===== src/rtl/alu_slice_seq_pkg.sv =====
// Shared types and constants for the nibble-serial 74181 sequencer.
// ALU_SEQ_OVF_EN (when defined) adds a two's-complement overflow output.
package alu_slice_seq_pkg;

    typedef enum logic [1:0] {
        IDLE = 2'd0,
        RUN  = 2'd1,
        DONE = 2'd2
    } state_t;

    // Common function selects; xor/xnor reuse the sub/add codes in logic mode.
    localparam logic [3:0] S_ADD  = 4'b1001;
    localparam logic [3:0] S_SUB  = 4'b0110;
    localparam logic [3:0] S_XOR  = 4'b0110;
    localparam logic [3:0] S_XNOR = 4'b1001;

endpackage


===== src/rtl/alu_slice_seq_slice.sv =====
// Combinational 4-bit 74181 slice, active-high data, active-low carries.
// ALU_SEQ_OVF_EN (when defined) exposes the carry into bit 3 as c3.
module alu_slice_4b (
    input  logic [3:0] a,
    input  logic [3:0] b,
    input  logic [3:0] s,
    input  logic       m,
    input  logic       ci_n,
    output logic [3:0] f,
`ifdef ALU_SEQ_OVF_EN
    output logic       c3,
`endif
    output logic       co_n
);

    logic [3:0] x;
    logic [3:0] y;
    logic [4:0] sum;

    // Per-bit 74181 operand terms: arithmetic result is x plus y plus carry,
    // logic result is the complement of x xor y.
    genvar gi;
    generate
        for (gi = 0; gi < 4; gi++) begin : g_bit
            assign x[gi] = a[gi] | (b[gi] & s[0]) | (~b[gi] & s[1]);
            assign y[gi] = (a[gi] & ~b[gi] & s[2]) | (a[gi] & b[gi] & s[3]);
        end
    endgenerate

    assign sum  = {1'b0, x} + {1'b0, y} + {4'b0000, ~ci_n};
    assign f    = m ? ~(x ^ y) : sum[3:0];
    assign co_n = ~sum[4];

`ifdef ALU_SEQ_OVF_EN
    assign c3 = sum[3] ^ x[3] ^ y[3];
`endif

endmodule


===== src/rtl/alu_slice_seq.sv =====
// Nibble-serial 74181 ALU: one 4-bit slice reused NIBBLES times per request.
// ALU_SEQ_OVF_EN (when defined) adds the ovf output.
module alu_slice_seq
    import alu_slice_seq_pkg::*;
#(
    parameter int NIBBLES = 4
) (
    input  logic                   clk,
    input  logic                   rst_n,
    input  logic                   in_valid,
    output logic                   in_ready,
    input  logic [4*NIBBLES-1:0]   a,
    input  logic [4*NIBBLES-1:0]   b,
    input  logic [3:0]             s,
    input  logic                   m,
    input  logic                   ci_n,
    output logic                   out_valid,
    input  logic                   out_ready,
    output logic [4*NIBBLES-1:0]   f,
    output logic                   co_n,
`ifdef ALU_SEQ_OVF_EN
    output logic                   ovf,
`endif
    output logic                   aeqb
);

    localparam int W     = 4 * NIBBLES;
    localparam int CNT_W = (NIBBLES > 1) ? $clog2(NIBBLES) : 1;
    localparam logic [CNT_W-1:0] LAST = CNT_W'(NIBBLES - 1);

    state_t           state_reg;
    logic [W-1:0]     a_reg;
    logic [W-1:0]     b_reg;
    logic [W-1:0]     f_reg;
    logic [3:0]       s_reg;
    logic             m_reg;
    logic             carry_reg;
    logic [CNT_W-1:0] cnt_reg;
    logic             in_ready_reg;
    logic             out_valid_reg;

    logic [3:0]       slice_a;
    logic [3:0]       slice_b;
    logic [3:0]       slice_f;
    logic             slice_co_n;

    assign slice_a = a_reg[4*cnt_reg +: 4];
    assign slice_b = b_reg[4*cnt_reg +: 4];

`ifdef ALU_SEQ_OVF_EN
    logic slice_c3;
    logic ovf_reg;

    alu_slice_4b u_slice (
        .a    (slice_a),
        .b    (slice_b),
        .s    (s_reg),
        .m    (m_reg),
        .ci_n (carry_reg),
        .f    (slice_f),
        .c3   (slice_c3),
        .co_n (slice_co_n)
    );

    always_ff @(posedge clk or negedge rst_n) begin
        if (!rst_n) begin
            ovf_reg <= 1'b0;
        end else if (state_reg == RUN && cnt_reg == LAST) begin
            // Active-high carry into the sign bit versus carry out of it.
            ovf_reg <= ~m_reg & (slice_c3 ^ ~slice_co_n);
        end
    end

    assign ovf = ovf_reg;
`else
    alu_slice_4b u_slice (
        .a    (slice_a),
        .b    (slice_b),
        .s    (s_reg),
        .m    (m_reg),
        .ci_n (carry_reg),
        .f    (slice_f),
        .co_n (slice_co_n)
    );
`endif

    always_ff @(posedge clk or negedge rst_n) begin
        if (!rst_n) begin
            state_reg     <= IDLE;
            a_reg         <= '0;
            b_reg         <= '0;
            f_reg         <= '0;
            s_reg         <= 4'b0000;
            m_reg         <= 1'b0;
            carry_reg     <= 1'b1;
            cnt_reg       <= '0;
            in_ready_reg  <= 1'b1;
            out_valid_reg <= 1'b0;
        end else begin
            case (state_reg)
                IDLE: begin
                    if (in_valid) begin
                        a_reg        <= a;
                        b_reg        <= b;
                        s_reg        <= s;
                        m_reg        <= m;
                        carry_reg    <= ci_n;
                        cnt_reg      <= '0;
                        in_ready_reg <= 1'b0;
                        state_reg    <= RUN;
                    end
                end
                RUN: begin
                    f_reg[4*cnt_reg +: 4] <= slice_f;
                    carry_reg             <= slice_co_n;
                    if (cnt_reg == LAST) begin
                        out_valid_reg <= 1'b1;
                        state_reg     <= DONE;
                    end else begin
                        cnt_reg <= cnt_reg + 1'b1;
                    end
                end
                DONE: begin
                    if (out_ready) begin
                        out_valid_reg <= 1'b0;
                        in_ready_reg  <= 1'b1;
                        state_reg     <= IDLE;
                    end
                end
                default: begin
                    state_reg <= IDLE;
                end
            endcase
        end
    end

    assign in_ready  = in_ready_reg;
    assign out_valid = out_valid_reg;
    assign f         = f_reg;
    // Carry is meaningless in logic mode, so report "no carry" there.
    assign co_n      = m_reg | carry_reg;
    assign aeqb      = &f_reg;

endmodule


===== config.mk =====
export PLATFORM = ihp-sg13g2
export DESIGN_NAME = alu_slice_seq
export DESIGN_NICKNAME = d
export VERILOG_FILES = /design/src/rtl/alu_slice_seq_pkg.sv /design/src/rtl/alu_slice_seq_slice.sv /design/src/rtl/alu_slice_seq.sv
export SDC_FILE = /design/constraint.sdc
export NUM_CORES = 1
export LEC_CHECK = 0
export ABC_AREA = 1
export BUFFER_PORTS_ARGS = -buffer_cell sg13g2_buf_2
export CAP_MARGIN = 20
export CORE_MARGIN = 25
export CORE_UTILIZATION = 55
export DETAILED_ROUTE_END_ITERATION = 8
export PLACE_DENSITY = 0.82
export SYNTH_ARGS = -nofsm -noshare
export SYNTH_HDL_FRONTEND = slang
export SYNTH_SLANG_ARGS = --single-unit
export TNS_END_PERCENT = 50

===== constraint.sdc =====
create_clock -name clk -period 3.65 [get_ports clk]
set_input_delay 0.73 -clock clk [delete_from_list [all_inputs] [get_ports clk]]
set_output_delay 0.73 -clock clk [all_outputs]
set_load 0.03 [all_outputs]

### Word level (Yosys, flattened, before mapping)

Index checks and enable logic that the tools add are counted.
Widths: inputs -> output; s select.

| operators by class | value |
|---|---|
| add/subtract/negate cells | 4 |
| multiply operators | 0 |
| div/mod/pow operators | 0 |
| order comparisons | 0 |
| equality and inequality tests | 7 |
| shift operators | 4 |
| muxes and demuxes | 17 |
| bitwise operators | 45 |
| reductions and logical operators | 11 |

Operator list:

| operator | count |
|---|---|
| $neg 4->34 | 1 |
| $shift 4x34->16 const A | 1 |
| $shiftx 4x34->16 | 1 |
| $shiftx 16x5->4 | 2 |
| $and 1x1->1 | 24 |
| $bwmux 16 | 1 |
| $reduce_and 16->1 | 1 |
| $or 1x1->1 | 13 |
| $reduce_and 3->1 | 4 |
| $mux 2 | 5 |
| $ne 2x2->1 const B | 4 |
| $not 1->1 | 6 |
| $pmux 1 s2 | 3 |
| $pmux 2 s3 | 1 |
| $reduce_bool 2->1 | 3 |
| $add 4x4->5 | 1 |
| $add 5x1->5 | 1 |
| $mux 1 | 5 |
| $eq 2x2->1 const B | 2 |
| $mux 4 | 1 |
| $not 4->4 | 1 |
| $pmux 2 s2 | 1 |
| $reduce_and 2->1 | 2 |
| $xor 4x4->4 | 1 |
| other kinds (3) | 3 |

| storage, ports and cells | value |
|---|---|
| flip-flop bits (word level) | 60 |
| latch bits | 0 |
| RAM bits | 0 |
| memory bits (read-only) | 0 |
| input bits | 42 |
| output and inout bits | 20 |
| logic and storage cells | 98 |
| memories kept | 0 |

### Longest topological paths before layout

| depth | value |
|---|---|
| word-level depth | 10 |
| gate-level depth with buffers | 17 |
| mapped depth without buffers | 17 |

### Cells and area by module

A second synthesis with hierarchy kept.

| second synthesis, totals | value |
|---|---|
| cells, all modules | 354 |
| area, all modules | 5352.2 sq um |

By module, submodules not included:

| module | times used | cells each | area an instance (sq um) | sequential area each (sq um) |
|---|---|---|---|---|
| alu_slice_seq | 1 | 307 | 4940.3 | 2939.3 |
| alu_slice_4b | 1 | 47 | 411.9 | 0.0 |

### Worst setup path after synthesis

No wires, ideal clock.

| timing path | value |
|---|---|
| path type | reg-to-output |
| from | register f_reg[13], in the netlist f[13] |
| to | output port aeqb |
| arrival | 871 ps |
| data required time | 2920 ps |
| slack | 2049 ps |
| cell stages (with the launch flop) | 3 |
| path buffers | 0 |
| path through | dfrbpq_1 > nand4_1 > nor4_1 |

| between the ends | value |
|---|---|
| longest elaborated chain between the ends | 1 |

RTL lines:

| what | RTL line | text |
|---|---|---|
| start: declaration | alu_slice_seq.sv:34 | `logic [W-1:0] f_reg;` |
| start signal: indexed assignment | alu_slice_seq.sv:114 | `f_reg[4*cnt_reg +: 4] <= slice_f;` |
| $reduce_and 16->1 | alu_slice_seq.sv:142 | `assign aeqb = &f_reg;` |
| end: declaration | alu_slice_seq.sv:24 | `output logic aeqb` |

Every way passes these cells.

### Final worst setup path

Ends and elaborated chain as after synthesis.

==> flow_metrics.env <==
export IMPL_synth_area_leaders="dfrbpq_1 (59%), mux2_1 (11%), nand2_1 (5.8%), a21oi_1 (5.3%), nor2_1 (4.9%)"
export IMPL_grt_max_degree=17
export IMPL_hold_end="out_valid$_DFFE_PN0P_"
export IMPL_utilization_pct=70.6
export IMPL_min_from="out_valid$_DFFE_PN0P_"
export IMPL_regToRegEndpoint="f[15]$_DFFE_PN0P_"
export IMPL_die_h_microns=145
export IMPL_drtIter0Drc=157
export IMPL_status="finished with violations"
export IMPL_critPathSlowestCell="dfrbpq_1"
export IMPL_rsz0062_at_grt="no"
export IMPL_route_detailed_drc=0
export IMPL_grt_use_total_pct=6.64
export IMPL_path_cells="nand4_1 > nor4_1 > buf_2"
export IMPL_start_util_pct=58.2
export IMPL_antenna_left=0
export IMPL_taps=0
export IMPL_cts_resized=0
export IMPL_worst_path_buf_inv=1
export IMPL_path_max_fanout=3
export IMPL_hold_viol=0
export IMPL_post_cts_setup_buffers=0
export IMPL_grt_pass1_wl_microns=15400
export IMPL_holdPathStages=2
export IMPL_io_pins=62
export IMPL_post_route_min_period_ns=1.75
export IMPL_drv_cap=0
export IMPL_synth_seq_cells=60
export IMPL_syn_nets=316
export IMPL_cts_tree="done"
export IMPL_crit_required_ns=2.92
export IMPL_yosysMostFrequentCell="dfrbpq_1"
export IMPL_synth_cell_types=18
export IMPL_tightest_slew_ns=0.286
export IMPL_r2r_cells=12
export IMPL_hpwl_microns=7680
export IMPL_area_growth_pct=21.3
export IMPL_drive_above_1_share_pct=25.2
export IMPL_clk_latency_ns=0.33
export IMPL_die_area_sq_um=21100
export IMPL_syn_inst=274
export IMPL_gp_congestion=0.498
export IMPL_wl_per_cell_microns=26.4
export IMPL_r2r_slack_ns=2.10
export IMPL_cts_buffers=17
export IMPL_hold_class="flop to flop"
export IMPL_overflow=0
export IMPL_via_per_inst=5.92
export IMPL_ys_warn_count=1
export IMPL_cp_start_kind="flop"
export IMPL_path_class="flop to primary output"
export IMPL_reg2reg_from="cnt_reg[0]$_DFFE_PN0P_"
export IMPL_slew_viol_final=0
export IMPL_whs_ns=0.300
export IMPL_drt_total_wl_microns=9750
export IMPL_grt_pass1_vias=2273
export IMPL_fin_worst_skew_ns=0.00458
export IMPL_antenna_found_initial=0
export IMPL_violations="fanout limit"
export IMPL_seqCellArea_sq_um=2940
export IMPL_final_nets=409
export IMPL_synth_top_cell_by_area="dfrbpq_1"
export IMPL_synthTopCellsByCount="dfrbpq_1 (60), nand2_1 (40), nor2_1 (34), a21oi_1 (29), mux2_1 (29)"
export IMPL_arrival_ns=1.02
export IMPL_slew_headroom_pct=88.6
export IMPL_cp_top_family="simple AND/OR/NAND/NOR gates"
export IMPL_critPathMaxStageDelay_ns=0.19
export IMPL_clk_path_buf_depth=2
export IMPL_syn_cell_area_sq_um=4990
export IMPL_drt_pre_antenna_iters=4
export IMPL_h_tree_depth=4
export IMPL_yosysSeqAreaShare_pct=58.9
export IMPL_path_clk_slew_ns=0.03
export IMPL_placementRows=24
export IMPL_antenna_cells=0
export IMPL_setup_viol=0
export IMPL_fmax_ghz=0.571
export IMPL_root_buffer="buf_4"
export IMPL_port_buffers=61
export IMPL_multi_input_area_sq_um=1880
export IMPL_core_sq_um=8580
export IMPL_fillerInstances=396
export IMPL_clock_sinks=60
export IMPL_die_w_microns=145
export IMPL_drv_fanout=1
export IMPL_synth_top_area_share_pct=58.9
export IMPL_syn_area_per_cell_sq_um=18.2
export IMPL_hold_buffers=0
export IMPL_num_vias=2183
export IMPL_period_share_pct=48.0
export IMPL_crit_path_end_kind="primary output"
export IMPL_setup_tns_final_ns=0
export IMPL_synth_top_flop_cell="dfrbpq_1"
-- cell usage in the layout, fill, tap and decap left out, types with 11 or more instances in the layout --
master and count:
mux2_1 29, nor2_1 34, buf_8 16, dfrbpq_1 60, nand2_1 40, buf_2 62
buf_1 17, a21oi_1 29, nand3_1 11, o21ai_1 11, inv_1 24
-- final cells by class --
cell class,instances,share of cell area [%]
clock inverters,4,0.360
clock buffers,17,6.47
multi-input cells,186,31.1
inverters,23,2.22
flip-flops and latches,60,48.5
repair buffers,79,11.3
-- how the worst max path moves through the flow --
stage                       end         startpoint  slack, ns  depth (start not counted)
4_1_cts                    aeqb  f[12]$_DFFE_PN0P_       1.90                          3
3_5_place_dp   f[2]$_DFFE_PN0P_              rst_n       1.78                          5
5_1_grt                    aeqb  f[13]$_DFFE_PN0P_       1.81                          3
6_report                   aeqb  f[13]$_DFFE_PN0P_       1.90                          3
2_1_floorplan              aeqb  f[13]$_DFFE_PN0P_       2.05                          2
3_3_place_gp   f[2]$_DFFE_PN0P_              rst_n       1.81                          5
-- layer usage --
metal | vias up | routed length (microns) | track usage (%)
Metal5 | - | 7 | 0
Metal4 | 3 | 376 | 0.149
Metal3 | 54 | 4060 | 9.92
Metal2 | 955 | 5310 | 17.3
Metal1 | 1171 | - | -
-- worst min-delay path, stage by stage, from the launching register on --
cell      delay (ns)
dfrbpq_1        0.17
inv_1           0.03
o21ai_1         0.06
-- kinds of logic after synthesis --
kind of cell | count (synthesis) | share of synthesized area, %
muxes | 29 | 10.5
AOI/OAI and AO/OA | 48 | 9.01
xor gates and xnor gates | 3 | 0.872
and+or+nand+nor | 106 | 17.3
DFF | 60 | 58.9
buffers and inverters | 28 | 3.42
-- through the flow --
stage / instances / worst slack, ns / cell area (sq um)
final: 369 / 1.90 / 6050
after global routing: 369 / 1.81 / 6050
after CTS: 369 / 1.90 / 6050
after detailed placement: 348 / 1.78 / 5640
after global placement: 348 / 1.81 / 5640
after floorplan: 274 / 2.05 / 4990
Power is left out: the tool's default activity adds up to more than one toggle a clock period on the data nets, which glitch-free logic cannot reach.
